[config.mk]
export PLATFORM = ihp-sg13g2
export DESIGN_NAME = mips_dmem_arbiter
export DESIGN_NICKNAME = d
export VERILOG_FILES = /design/src/rtl/mips_pkg.sv /design/src/rtl/mips_rr_pick2.sv /design/src/rtl/mips_dmem_arbiter.sv
export SDC_FILE = /design/constraint.sdc
export NUM_CORES = 1
export LEC_CHECK = 0
export BUFFER_PORTS_ARGS = -buffer_cell sg13g2_buf_2
export CORE_MARGIN = 22
export CORE_UTILIZATION = 30
export CTS_BUF_LIST = sg13g2_buf_8
export CTS_CLUSTER_DIAMETER = 100
export DETAILED_ROUTE_END_ITERATION = 12
export MAX_ROUTING_LAYER = Metal4
export PLACE_DENSITY_LB_ADDON = 0.15
export SLEW_MARGIN = 25
export SYNTH_ARGS = -nofsm -noshare
export SYNTH_HDL_FRONTEND = slang
export SYNTH_SLANG_ARGS = --single-unit
[constraint.sdc]
create_clock -name clk -period 0.9 [get_ports clk]
set_input_delay 0.135 -clock clk [delete_from_list [all_inputs] [get_ports clk]]
set_output_delay 0.135 -clock clk [all_outputs]
set_load 0.005 [all_outputs]
[src/rtl/mips_pkg.sv]
// Shared MIPS data-memory types: address/data widths, arbiter states and
// the request bundle carried from a requester to the data memory.
package mips_pkg;

    localparam int DMEM_ADDR_W = 10;
    localparam int DATA_W      = 32;

    typedef enum logic {
        ARB_IDLE,
        ARB_RD_WAIT
    } arb_state_e;

    typedef struct packed {
        logic                   we;
        logic [DMEM_ADDR_W-1:0] addr;
        logic [DATA_W-1:0]      wdata;
    } dmem_req_t;

    function automatic logic [1:0] onehot2(input logic sel);
        return sel ? 2'b10 : 2'b01;
    endfunction

endpackage

[src/rtl/mips_rr_pick2.sv]
// Two-way request picker: a single requester wins; on a tie either port 0
// (fixed priority) or the port not granted last time wins.
module mips_rr_pick2
    import mips_pkg::*;
(
    input  logic [1:0] req,
    input  logic       last,
    input  logic       fixed_pri,
    output logic [1:0] gnt
);

    always_comb begin
        gnt = 2'b00;
        unique case (req)
            2'b01:   gnt = 2'b01;
            2'b10:   gnt = 2'b10;
            2'b11:   gnt = onehot2(!(fixed_pri || last));
            default: gnt = 2'b00;
        endcase
    end

endmodule

[src/rtl/mips_dmem_arbiter.sv]
// Shares the single-port data memory between the core (port 0) and the
// loader/debug master (port 1); one access per grant, reads block until rvalid.
module mips_dmem_arbiter #(
    parameter int ADDR_W    = 10,
    parameter int DATA_W    = 32,
    parameter int MEM_LAT   = 1,
    parameter bit FIXED_PRI = 1'b0
) (
    input  logic              clk,
    input  logic              rst,
    input  logic              m0_req,
    input  logic              m0_we,
    input  logic [ADDR_W-1:0] m0_addr,
    input  logic [DATA_W-1:0] m0_wdata,
    output logic              m0_gnt,
    output logic              m0_rvalid,
    output logic [DATA_W-1:0] m0_rdata,
    input  logic              m1_req,
    input  logic              m1_we,
    input  logic [ADDR_W-1:0] m1_addr,
    input  logic [DATA_W-1:0] m1_wdata,
    output logic              m1_gnt,
    output logic              m1_rvalid,
    output logic [DATA_W-1:0] m1_rdata,
    output logic              mem_en,
    output logic              mem_we,
    output logic [ADDR_W-1:0] mem_addr,
    output logic [DATA_W-1:0] mem_wdata,
    input  logic [DATA_W-1:0] mem_rdata
);

    import mips_pkg::*;

    localparam int CNT_W = 2;

    arb_state_e       state;
    logic [CNT_W-1:0] cnt;
    logic             last_gnt;
    logic             owner;
    logic [1:0]       req;
    logic [1:0]       pick;
    logic [1:0]       gnt;
    logic             idle;
    logic             sel1;
    logic             rd_done;

    assign req = {m1_req, m0_req};

    mips_rr_pick2 u_pick (
        .req       (req),
        .last      (last_gnt),
        .fixed_pri (FIXED_PRI),
        .gnt       (pick)
    );

    // rst gates grants so a held request cannot leak a strobe while in reset
    assign idle = rst && (state == ARB_IDLE);
    assign gnt  = idle ? pick : 2'b00;
    assign sel1 = gnt[1];

    assign m0_gnt    = gnt[0];
    assign m1_gnt    = gnt[1];
    assign mem_en    = |gnt;
    assign mem_we    = mem_en && (sel1 ? m1_we : m0_we);
    assign mem_addr  = !mem_en ? '0 : (sel1 ? m1_addr : m0_addr);
    assign mem_wdata = !mem_en ? '0 : (sel1 ? m1_wdata : m0_wdata);

    assign rd_done   = (state == ARB_RD_WAIT) && (cnt == '0);
    assign m0_rvalid = rd_done && !owner;
    assign m1_rvalid = rd_done && owner;
    assign m0_rdata  = m0_rvalid ? mem_rdata : '0;
    assign m1_rdata  = m1_rvalid ? mem_rdata : '0;

    always_ff @(posedge clk or negedge rst) begin
        if (!rst) begin
            state    <= ARB_IDLE;
            cnt      <= '0;
            last_gnt <= 1'b1;
            owner    <= 1'b0;
        end else begin
            unique case (state)
                ARB_IDLE: begin
                    if (mem_en) begin
                        last_gnt <= sel1;
                        if (!mem_we) begin
                            owner <= sel1;
                            cnt   <= CNT_W'(MEM_LAT - 1);
                            state <= ARB_RD_WAIT;
                        end
                    end
                end
                ARB_RD_WAIT: begin
                    if (cnt != '0) cnt   <= cnt - 1'b1;
                    else           state <= ARB_IDLE;
                end
                default: state <= ARB_IDLE;
            endcase
        end
    end

endmodule

-- After elaboration in Yosys (flattened, before gate mapping)
Index checks and enable logic that the tools add are counted.
- output and inout bits: 112
- bits in registers: 5
- reduce and logical (&&, ||, !) cells: 12
- bitwise operators: 2
- muxes and demuxes: 18
- eq/ne operators: 6
- add/subtract/negate cells: 1
- operator list (kind ; number):
    $mux 32 ; 4
    $mux 10 ; 2
    $mux 2 ; 5
    $pmux 2 s3 ; 1
    $reduce_and 3->1 ; 2
    $logic_and 1x1->1 ; 5
    $eq 2x2->1 const B ; 2
    $mux 1 ; 4
    $ne 2x2->1 const B ; 2
    $pmux 2 s2 ; 1
    $eq 2x1->1 const B ; 1
    $logic_not 2->1 ; 1
    $ne 2x1->1 const B ; 1
    $not 1->1 ; 2
    $pmux 1 s2 ; 1
    $reduce_and 2->1 ; 1
    $reduce_bool 2->1 ; 1
    $reduce_or 2->1 ; 1
    $sub 2x1->2 const B ; 1
    $logic_not 1->1 ; 1

-- Depth between registers and ports, before layout
Gate-level depths: netlist of run 1.
- word-level depth: 8
- gate-level depth with buffers: 7
- depth with buffers taken out: 5

-- Cells and area by module
A second synthesis of run 1 with hierarchy kept.
- cells, all modules: 249
- area total of the unflattened synthesis: 2551.0 sq um
- by module, submodules not included (module ; seq. area each (sq um) ; cells each ; area an instance (sq um) ; instances):
    mips_dmem_arbiter ; 244.9 ; 244 ; 2511.1 ; 1
    mips_rr_pick2 ; 0.0 ; 5 ; 39.9 ; 1

-- Least setup slack after synthesis of run 1
OpenSTA, ideal clock, no wires.
- path type: reg2out
- start point: reg state
- end point: out m0_rdata[22]
- path buffers: 1
- arrival time: 0.836 ns
- path slack: -0.071 ns
- cell stages (with the launch flop): 5
- data required time: 0.765 ns
- path through: dfrbpq_1 > inv_4 > nor4_2 > buf_8 > and2_1
- cells in the longest elaborated chain, start to end: 3
- ends and longest elaborated chain (element ; RTL line ; text):
    from (decl) ; mips_dmem_arbiter.sv:36 ; arb_state_e state;
    from (signal assigned) ; mips_dmem_arbiter.sv:76 ; state <= ARB_IDLE;
    from (signal assigned) ; mips_dmem_arbiter.sv:88 ; state <= ARB_RD_WAIT;
    from (signal assigned) ; mips_dmem_arbiter.sv:94 ; else state <= ARB_IDLE;
    $logic_and 1x1->1 ; mips_dmem_arbiter.sv:68 ; assign rd_done = (state == ARB_RD_WAIT) && (cnt == '0);
    $logic_and 1x1->1 ; mips_dmem_arbiter.sv:69 ; assign m0_rvalid = rd_done && !owner;
    net m0_rvalid ; mips_dmem_arbiter.sv:16 ; output logic m0_rvalid,
    $mux 32 ; mips_dmem_arbiter.sv:71 ; assign m0_rdata = m0_rvalid ? mem_rdata : '0;
    to (decl) ; mips_dmem_arbiter.sv:17 ; output logic [DATA_W-1:0] m0_rdata,
The timed path passes the listed nets, and every way through them passes these cells.

-- Worst setup path in the final report of run 1
- start point: reg last_gnt
- end point: out mem_wdata[11]
- cells in the longest elaborated chain, start to end: 5
- ends and longest elaborated chain (element ; RTL line ; text):
    from (decl) ; mips_dmem_arbiter.sv:38 ; logic last_gnt;
    from (signal assigned) ; mips_dmem_arbiter.sv:84 ; last_gnt <= sel1;
    $mux 2 (*) ; mips_pkg.sv:20 ; return sel ? 2'b10 : 2'b01;
    $pmux 2 s3 (*) ; mips_rr_pick2.sv:14 ; unique case (req)
    $mux 2 (*) ; mips_dmem_arbiter.sv:58 ; assign gnt = idle ? pick : 2'b00;
    $mux 32 / $reduce_or 2->1 (equally long branches) ; mips_dmem_arbiter.sv:66, mips_dmem_arbiter.sv:63 ;
    $mux 32 (*) ; mips_dmem_arbiter.sv:66 ; assign mem_wdata = !mem_en ? '0 : (sel1 ? m1_wdata : m0_wdata);
    to (decl) ; mips_dmem_arbiter.sv:28 ; output logic [DATA_W-1:0] mem_wdata,
Mark *: on every way between the ends. The rest lies on a longest branch, timed or not.

==> key figures, run 1 <==
Place
  – # port buffers: between 200 and 250
  – GPL Wtd Cong: 0.8347
  – Area after DPL: 4939 um2
  – Hpwl dp: about 12000 um
  – Dpl ws: -224.3 ps

Drt
  – DRT iter0 DRCs: 116
  – Routed Metal2 length: 7592 um
  – Via Count: 2553
  – Detailed-route wire length per cell: 26.98 um
  – Wirelength, routed: 14360 um
  – DRC viols: 0
  – ANT nets after route: 0
  – Pre-antenna DRT Iters: 4
  – Metal4 wire length: between 200 and 250 um
  – Post-DR vias/cell: 4.799
  – DR WL Metal3: 6518 um

GRT
  – Largest net degree at the start of global routing: 9
  – Initial antenna violation count: 0
  – Tot GR Track Use: 0.1451
  – Vias in the first global route: 2574
  – Gr ovfl total: 0
  – First-pass GRT wire length: just under 20000 um

Clocking
  – CTS Buf Count: 3
  – H-tree depth: 1
  – Clock latency on the worst-skew pair: 120 ps
  – Hold_buf cts: 0
  – Clock sink count: 5
  – Clock transition at path regs: about 20 ps
  – Clock Tree Root: buf_8
  – TritonCTS clock tree: built
  – Clk buf depth: 2

Yosys
  – Net Count, Synth: 369
  – Syn Inst Count: 247
  – YS warnings: 1
  – Register area share after synthesis: 0.1039
  – Mapped Area: 2357 um2
  – Post-synth cell types: 22
  – Average size of a mapped cell: 9.542 um2
  – Synthesized flop and latch total: 5

Pwr
  – P_leak: 184.4 nW
  – Power Total: 1.823 mW
  – Worst ir drop on vdd: approximately 3700 uV
  – Pwr/cell area: 319.1 nW/um2

Setup path
  – Critical path origin: last_gnt
  – CP Launch Type: flop
  – Reg2reg end: cnt[0]
  – Worst EP arrival: 1030 ps
  – WP data required: roughly 760 ps
  – R2R depth: 7
  – R2r setup slk: -20 ps
  – Reg2reg start: state
  – CP max FO: 6
  – Crit path capture type: output pin
  – Setup Crit Path Kind: reg2out

STA
  – Worst-case clock skew: around 1.4 ps
  – Final Max Tran Viols: 0
  – Crit path time final: 1166 ps
  – Setup TNS Final: -21130 ps
  – Max-fanout violation count: 0
  – RSZ-0062 raised after global routing: yes
  – Pin slew with the least headroom to its limit: between 150 and 200 ps
  – FMAX: 0.8575 GHz
  – Worst slew margin: 0.9357
  – Final Setup Violations: 113
  – Final setup margin: -266.2 ps
  – Crit share post-route: 1.296
  – Final hold violations: 0

Floorplanning
  – Die span in y: ~130 um
  – Total die area: 17590 um2
  – Floorplan row count: 23
  – Die span in x: 132.6 um
  – Core Area: ~7700 um2
  – IO Pins: 234
  – Tap Cells: 0
  – Initial core utilization: 0.3069

Worst hold path
  – Min-Delay Path Depth: 3
  – Worst Hold Launch: m0_we
  – Hold Path Class: in2reg
  – Hold Path End: owner

Final layout
  – Nets@finish: 655
  – Final instance area: 5712 um2
  – Antenna Cells: 0
  – Share of cells above drive strength 1: 0.6692
  – Fill cells: 391
  – Syn-to-layout area delta: 142.3%

Outcome
  – Failing checks: setup timing
  – Status: complete, but fails checks

Job
  – Maxcap violations: 0
==> logic make-up after synthesis <==
group | after synthesis | synth area share
simple gates | 161 | 0.5635
flops | 5 | 0.1039
buf+inv | 28 | 0.1255
compound gates | 53 | 0.2071
==> cells in the mapped netlist <==
library cell | count | area (um2)
buf_4 | 4 | 58.06
buf_8 | 3 | 70.76
buf_1 | 5 | 36.29
a21o_1 | 1 | 12.70
nand3_1 | 1 | 9.072
o21ai_1 | 4 | 36.29
a21oi_1 | 46 | 417.3
a22oi_1 | 2 | 21.70
inv_1 | 5 | 27.22
and3_1 | 1 | 12.70
buf_2 | 9 | 81.65
nor2b_2 | 1 | 12.70
nor3_1 | 1 | 9.072
or3_1 | 1 | 12.70
dfrbpq_1 | 5 | 244.9
and4_1 | 1 | 14.52
nor2_1 | 3 | 21.77
inv_4 | 2 | 21.77
nand2_1 | 86 | 624.2
nand2b_1 | 1 | 9.072
and2_1 | 64 | 580.6
nor4_2 | 1 | 21.77
==> layout by cell type (no fill, tap or decap), drive strengths merged <==
cell	netlist	layout
and3	1	1
nor3	1	1
nor2b	1	1
and4	1	1
o21ai	4	4
nand3	1	1
inv	7	8
dfrbpq	5	5
a21o	1	1
nand2	86	86
a22oi	2	2
nor2	3	3
or3	1	1
and2	64	64
nor4	1	1
nand2b	1	1
buf	21	305
a21oi	46	46
==> worst max-delay path, cell delays in order, from the launching register on <==
cell and delay, ps:
dfrbpq_2 180, nand2b_1 80, nand3_1 110, buf_4 130
inv_8 40, buf_16 80, buf_8 70, nand2_2 50
a21oi_2 80, buf_2 90
==> worst max-delay path by stage <==
stage | to | cells after the start
3_3_place_gp | mem_addr[0] | 9
4_1_cts | mem_wdata[13] | 9
3_5_place_dp | mem_wdata[1] | 9
6_report | mem_wdata[11] | 9
2_1_floorplan | m0_rdata[22] | 4
5_1_grt | mem_wdata[11] | 9
==> sequential cells by signal, indices dropped and copies added (netlist names) <==
register	flops
cnt	2
last_gnt	1
owner	1
state	1
==> metal layers <==
metal,vias to the layer above,part of all wire,GRT usage
Metal1,1358,-,-
Metal4,0,0.017,0
Metal2,1160,0.53,0.2617
Metal3,35,0.45,0.1665
Metal5,-,0,-
==> through the flow <==
stage | instances | utilization | hold slack (ps)
global route | 532 | 0.7439 | 244.2
CTS | 530 | 0.7268 | 232.2
global placement | 512 | 0.6413 | 293.4
finish | 532 | 0.7439 | 235.9
floorplan | 247 | - | 232.0
detailed placement | 514 | 0.6432 | 299.3
==> area by class of cell <==
| type | count | area [um2] | area share |
|---|---|---|---|
| clock buffers | 3 | 70.76 | 0.01239 |
| clock inverters | 1 | 5.443 | 0.0009530 |
| inverters | 7 | 63.50 | 0.01112 |
| multi-input cells | 214 | 2107 | 0.3688 |
| flip-flops and latches | 5 | 248.6 | 0.04352 |
| repair buffers | 302 | 3217 | 0.5632 |
==> power by group <==
group / internal, mW / switching, mW / total (mW)
combinational: 0.661 / 0.491 / 1.15
sequential: 0.333 / 0.0102 / 0.343
clock: 0.247 / 0.0798 / 0.327
==> timing repair <==
| item | in CTS | in global routing |
|---|---|---|
| gates resized for setup | 85 | 23 |
| hold endpoints to repair | 0 | 0 |
| setup endpoints to repair | 111 | 117 |
| setup buffers | 13 | 5 |
| pin swaps | 44 | 31 |
Note: power is estimated with default switching activity, not from simulation.
==> run 2: changes to the inputs <==
--- a/config.mk
+++ b/config.mk
@@ -7,6 +7,8 @@
 export LEC_CHECK = 0
 export BUFFER_PORTS_ARGS = -buffer_cell sg13g2_buf_2
+export CELL_PAD_IN_SITES_DETAIL_PLACEMENT = 2
+export CELL_PAD_IN_SITES_GLOBAL_PLACEMENT = 2
 export CORE_MARGIN = 22
-export CORE_UTILIZATION = 30
+export CORE_UTILIZATION = 12
 export CTS_BUF_LIST = sg13g2_buf_8
 export CTS_CLUSTER_DIAMETER = 100
==> constraint.sdc (replaced) <==
create_clock -name clk -period 0.9 [get_ports clk]
set_input_delay 0.18 -clock clk [delete_from_list [all_inputs] [get_ports clk]]
set_output_delay 0.18 -clock clk [all_outputs]
set_load 0.005 [all_outputs]
==> key figures, run 2 (synthesized netlist as in run 1, its figures left out) <==
STA
  – Final setup margin: -299.8 ps (-33.52 ps)
  – Max-fanout violation count: 0 (unchanged)
  – Final hold violations: 0 (unchanged)
  – Crit path time final: 1200 ps (+33.51 ps)
  – Worst-case clock skew: 0.1544 ps (-1.221 ps)
  – Crit share post-route: 1.333 (+0.03724)
  – Worst slew margin: 0.9139 (-0.02175)
  – Pin slew with the least headroom to its limit: 215.8 ps (+54.54 ps)
  – Final Max Tran Viols: 0 (unchanged)
  – Final Setup Violations: 117 (+3.5%)
  – RSZ-0062 raised after global routing: yes
  – FMAX: 0.8335 GHz (-2.8%)

Worst hold path
  – Hold Path Class: in2reg
  – Worst Hold Launch: m1_we
  – Min-Delay Path Depth: 4 (+1)
  – Hold Path End: owner

Final layout
  – Share of cells above drive strength 1: 0.6423 (-0.02685)
  – Most common cell after layout, fill and taps aside: buf_2
  – Max reg flops: 2 (unchanged)
  – Syn-to-layout area delta: 150.0%
  – Commonest cells after routing, fill and taps aside: buf_2 (239), and2_1 (64), nand2_1 (63)
  – Nets@finish: 657 (+0.31%)
  – Util after Layout: 0.3100 (-0.4338)
  – Fin cells: 534 (+0.38%)
  – Final instance area: 5893 um2 (+3.2%)
  – Antenna Cells: 0 (unchanged)
  – Top reg by flops: cnt

Floorplanning
  – Die span in x: 184.1 um (+39%)
  – Core Area: 19010 um2 (+150%)
  – Initial core utilization: 0.1240 (-0.1829)
  – Floorplan row count: 36 (+57%)
  – Tap Cells: 0 (unchanged)
  – IO Pins: 234 (unchanged)
  – Die span in y: 184.1 um (+39%)
  – Total die area: 33910 um2 (+93%)

Outcome
  – Failing checks: setup timing
  – Status: complete, but fails checks

Clocking
  – TritonCTS clock tree: built
  – CTS Buf Count: 3 (unchanged)
  – Clock transition at path regs: 20 ps (about the same)
  – Clock sink count: 5 (unchanged)
  – Hold_buf cts: 0 (unchanged)
  – Clock Tree Root: buf_8
  – H-tree depth: 1 (unchanged)
  – Clk buf depth: 2 (unchanged)
  – Clock latency on the worst-skew pair: 120 ps (about the same)

Setup path
  – CP Launch Type: flop
  – R2r setup slk: -100 ps (-80 ps)
  – Crit path capture type: output pin
  – WP data required: 720 ps (-40 ps)
  – Setup Crit Path Kind: reg2out
  – CP max FO: 8 (+2)
  – Reg2reg start: state
  – Reg2reg end: cnt[0]
  – R2R depth: 8 (+1)
  – Worst EP arrival: 1020 ps (about the same)

Pwr
  – Pwr/cell area: 325.0 nW/um2 (+1.8%)
  – Worst ir drop on vdd: 6431 uV (+74%)
  – P_leak: 851.1 nW (+360%)

Drt
  – DRC viols: 0 (unchanged)
  – Post-DR vias/cell: 4.659 (-2.9%)
  – Detailed-route wire length per cell: 31.25 um (+16%)
  – DRT iter0 DRCs: 69 (-41%)
  – ANT nets after route: 0 (unchanged)
  – Wirelength, routed: 16690 um (+16%)
  – Pre-antenna DRT Iters: 4 (unchanged)
  – Via Count: 2488 (-2.5%)

GRT
  – Tot GR Track Use: 0.08678 (-0.05828)
  – First-pass GRT wire length: 23330 um (+17%)
  – Largest net degree at the start of global routing: 9 (unchanged)
  – Initial antenna violation count: 0 (unchanged)
  – Gr ovfl total: 0 (unchanged)
  – Vias in the first global route: 2869 (+11%)

Place
  – Area after DPL: 5015 um2 (+1.5%)
  – GPL Wtd Cong: 0.7701 (-7.7%)
  – Hpwl dp: 14970 um (+22%)
  – # placed instances: 519 (+0.97%)
  – # port buffers: 233 (unchanged)

Job
  – Maxcap violations: 0 (unchanged)
## run 2: worst max-delay path by stage
stage | start | endpoint | slack (ps)
3_3_place_gp | rst | mem_wdata[6] | -260
2_1_floorplan | state | m0_rdata[22] | -30
4_1_cts | state | mem_wdata[16] | -310
5_1_grt | last_gnt | mem_wdata[23] | -370
3_5_place_dp | m0_req | mem_wdata[8] | -330
6_report | last_gnt | mem_wdata[18] | -300
## run 2: power by group
group	total [mW]	switching (mW)	internal [mW]
clock	0.327	0.0788	0.247
combinational	1.24	0.504	0.740
sequential	0.344	0.0105	0.333
## run 2: critical path: stages (launching register included)
cell and delay (ps):
dfrbpq_2 180, nand2b_1 80, nand3_1 110, buf_4 130, inv_8 40, buf_16 80
buf_8 70, nand2_1 50, a21oi_1 70, buf_2 90
## run 2: metal layers
metal / track usage / up-vias / wire length [um]
Metal5: - / - / 0
Metal2: 0.1499 / 1128 / 8496
Metal3: 0.1050 / 2 / 8187
Metal4: 0 / 0 / 5
Metal1: - / 1358 / -
## run 2: repair_timing
item,4_1_cts,5_1_grt
resized for setup,65,46
pin swaps,24,23
setup buffers,4,20
endpoints found under the setup margin,116,117
## run 2: through the flow
stage	worst slack, ps	total power, mW	setup TNS (ps)	hold WS [ps]
after floorplan	-33.69	0.7163	-1610	277.0
after global placement	-258.1	1.339	-17040	357.9
after detailed placement	-333.1	1.360	-19740	363.8
after CTS	-308.9	1.805	-27910	269.2
after global routing	-374.8	2.050	-32060	304.2
final	-299.8	1.915	-24260	281.7
## run 2: cell type report
type,instances,area [um2]
inverters,7,65.32
clock buffers,3,70.76
flip-flops and latches,5,250.4
fillers,1464,13110
multi-input cells,214,2048
clock inverters,1,5.443
repair buffers,304,3453
==> run 3: changes to the inputs <==
RECOVER_POWER = 25   (was not set)
==> key figures, run 3 (synthesized netlist as in run 1, its figures left out) <==
Pwr
  – P_leak: 851.0 nW (about the same)
  – Worst ir drop on vdd: 6430 uV (about the same)
  – Power Total: 1.915 mW (about the same)
  – Pwr/cell area: 325.0 nW/um2 (about the same)

Clocking
  – Clk buf depth: 2 (unchanged)
  – Clock Tree Root: buf_8
  – Clock latency on the worst-skew pair: 120 ps (about the same)
  – TritonCTS clock tree: built
  – H-tree depth: 1 (unchanged)
  – CTS Buf Count: 3 (unchanged)
  – Clock transition at path regs: 20 ps (about the same)
  – Clock sink count: 5 (unchanged)

Floorplanning
  – Core Area: 19010 um2 (unchanged)
  – Die span in x: 184.1 um (unchanged)
  – Tap Cells: 0 (unchanged)
  – Floorplan row count: 36 (unchanged)
  – Initial core utilization: 0.1240 (unchanged)
  – Die span in y: 184.1 um (unchanged)
  – IO Pins: 234 (unchanged)
  – Total die area: 33910 um2 (unchanged)

GRT
  – First-pass GRT wire length: 23330 um (unchanged)
  – Routing usage on Metal2: 0.1499 (unchanged)
  – Gr ovfl total: 0 (unchanged)
  – GR peak layer: Metal2
  – Largest net degree at the start of global routing: 9 (unchanged)
  – Metal3 Use GR: 0.1050 (unchanged)
  – Vias in the first global route: 2869 (unchanged)
  – Metal4 usage: 0 (unchanged)
  – Initial antenna violation count: 0 (unchanged)
  – Tot GR Track Use: 0.08678 (unchanged)

Outcome
  – Status: complete, but fails checks
  – Failing checks: setup timing

Final layout
  – Fill cells: 1465 (+0.068%)
  – Most common cell after layout, fill and taps aside: buf_2
  – Syn-to-layout area delta: 150.0% (about the same)
  – Max reg flops: 2 (unchanged)
  – Share of cells above drive strength 1: 0.6404 (-0.001873)
  – Nets@finish: 657 (unchanged)
  – Antenna Cells: 0 (unchanged)
  – Commonest cells after routing, fill and taps aside: buf_2 (238), and2_1 (64), nand2_1 (63)
  – Top reg by flops: cnt

Setup path
  – R2R depth: 8 (unchanged)
  – Reg2reg start: state
  – Worst EP arrival: 1020 ps (about the same)
  – Reg2reg end: cnt[0]
  – Crit path capture type: output pin
  – Worst setup path endpoint: mem_wdata[18]
  – R2r setup slk: -100 ps (about the same)
  – CP Launch Type: flop
  – WP data required: 720 ps (about the same)
  – Setup Crit Path Kind: reg2out
  – CP max FO: 8 (unchanged)
  – Critical path origin: last_gnt

Place
  – GPL Wtd Cong: 0.7701 (unchanged)
  – # port buffers: 233 (unchanged)
  – Hpwl dp: 14970 um (unchanged)

STA
  – Crit share post-route: 1.333 (unchanged)
  – Pin slew with the least headroom to its limit: 215.8 ps (unchanged)
  – RSZ-0062 raised after global routing: yes
  – Worst-case clock skew: 0.1544 ps (unchanged)
  – Worst slew margin: 0.9139 (unchanged)
  – Final Setup Violations: 117 (unchanged)
  – Crit path time final: 1200 ps (unchanged)
  – Hold WS: 281.7 ps (unchanged)
  – Final hold violations: 0 (unchanged)
  – Max-fanout violation count: 0 (unchanged)
  – Final Max Tran Viols: 0 (unchanged)
  – Final setup margin: -299.8 ps (unchanged)
  – FMAX: 0.8335 GHz (unchanged)

Drt
  – Post-DR vias/cell: 4.663 (about the same)
  – DRT iter0 DRCs: 69 (unchanged)
  – ANT nets after route: 0 (unchanged)
  – Pre-antenna DRT Iters: 4 (unchanged)
  – DRC viols: 0 (unchanged)
  – Wirelength, routed: 16690 um (about the same)
  – Via Count: 2490 (+0.080%)
  – Detailed-route wire length per cell: 31.26 um (about the same)

Worst hold path
  – Hold Path Class: in2reg

Job
  – Maxcap violations: 0 (unchanged)
-- run 3: cell types whose count changed in the layout (fill, tap and decap cells not counted) --
cell and change:
buf_2 -1, buf_1 +1
-- run 3: through the flow --
stage / instance area, um2 / worst slack [ps] / setup TNS [ps] / utilization / instances
finish: 5891 / -299.8 / -24270 / 0.3099 / 534
global placement: 5015 / -258.1 / -17040 / 0.2638 / 519
CTS: 5503 / -308.9 / -27910 / 0.2895 / 526
floorplan: 2428 / -33.69 / -1610 / - / 247
global route: 5891 / -374.8 / -32060 / 0.3099 / 534
detailed placement: 5015 / -333.1 / -19740 / 0.2638 / 519
-- run 3: worst min path at each step --
| stage | start | to | slack [ps] | cells after the start |
|---|---|---|---|---|
| after global placement | cnt[1] | cnt[1] | 360 | 3 |
| after detailed placement | cnt[1] | cnt[1] | 360 | 3 |
| after CTS | m1_we | owner | 270 | 4 |
| after global routing | m0_we | owner | 300 | 3 |
| after floorplan | rst | cnt[0] | 280 | 0 |
| final | m1_we | owner | 280 | 4 |
-- run 3: layout make-up --
cell class              instances  area, um2  area share
clock buffers                   3      70.76     0.01201
clock inverters                 1      5.443   0.0009239
inverters                       7      65.32     0.01109
multi-input cells             214       2048      0.3477
flip-flops and latches          5      250.4     0.04250
repair buffers                304       3451      0.5858
-- run 3: worst max-delay path: stages (launching register included) --
cell,delay [ps]
dfrbpq_2,180
nand2b_1,80
nand3_1,110
buf_4,130
inv_8,40
buf_16,80
buf_8,70
nand2_1,50
a21oi_1,70
buf_2,90
-- run 3: power by group --
group / internal [mW] / switching [mW]
clock: 0.247 / 0.0788
combinational: 0.739 / 0.505
sequential: 0.333 / 0.0105
-- run 3: layer usage --
metal   routed length, um  vias up  part of all wire
Metal1                  -     1358                 -
Metal2               8497     1130              0.51
Metal3               8188        2              0.49
Metal4                  5        0           0.00030
Metal5                  0        -                 0
-- run 3: timing repair --
item                                    CTS  global route
endpoints found under the setup margin  116           117
hold buffers                              0             0
gates resized for setup                  65            46
setup buffers                             4            20
hold endpoints to repair                  0             0
pin swaps                                24            23
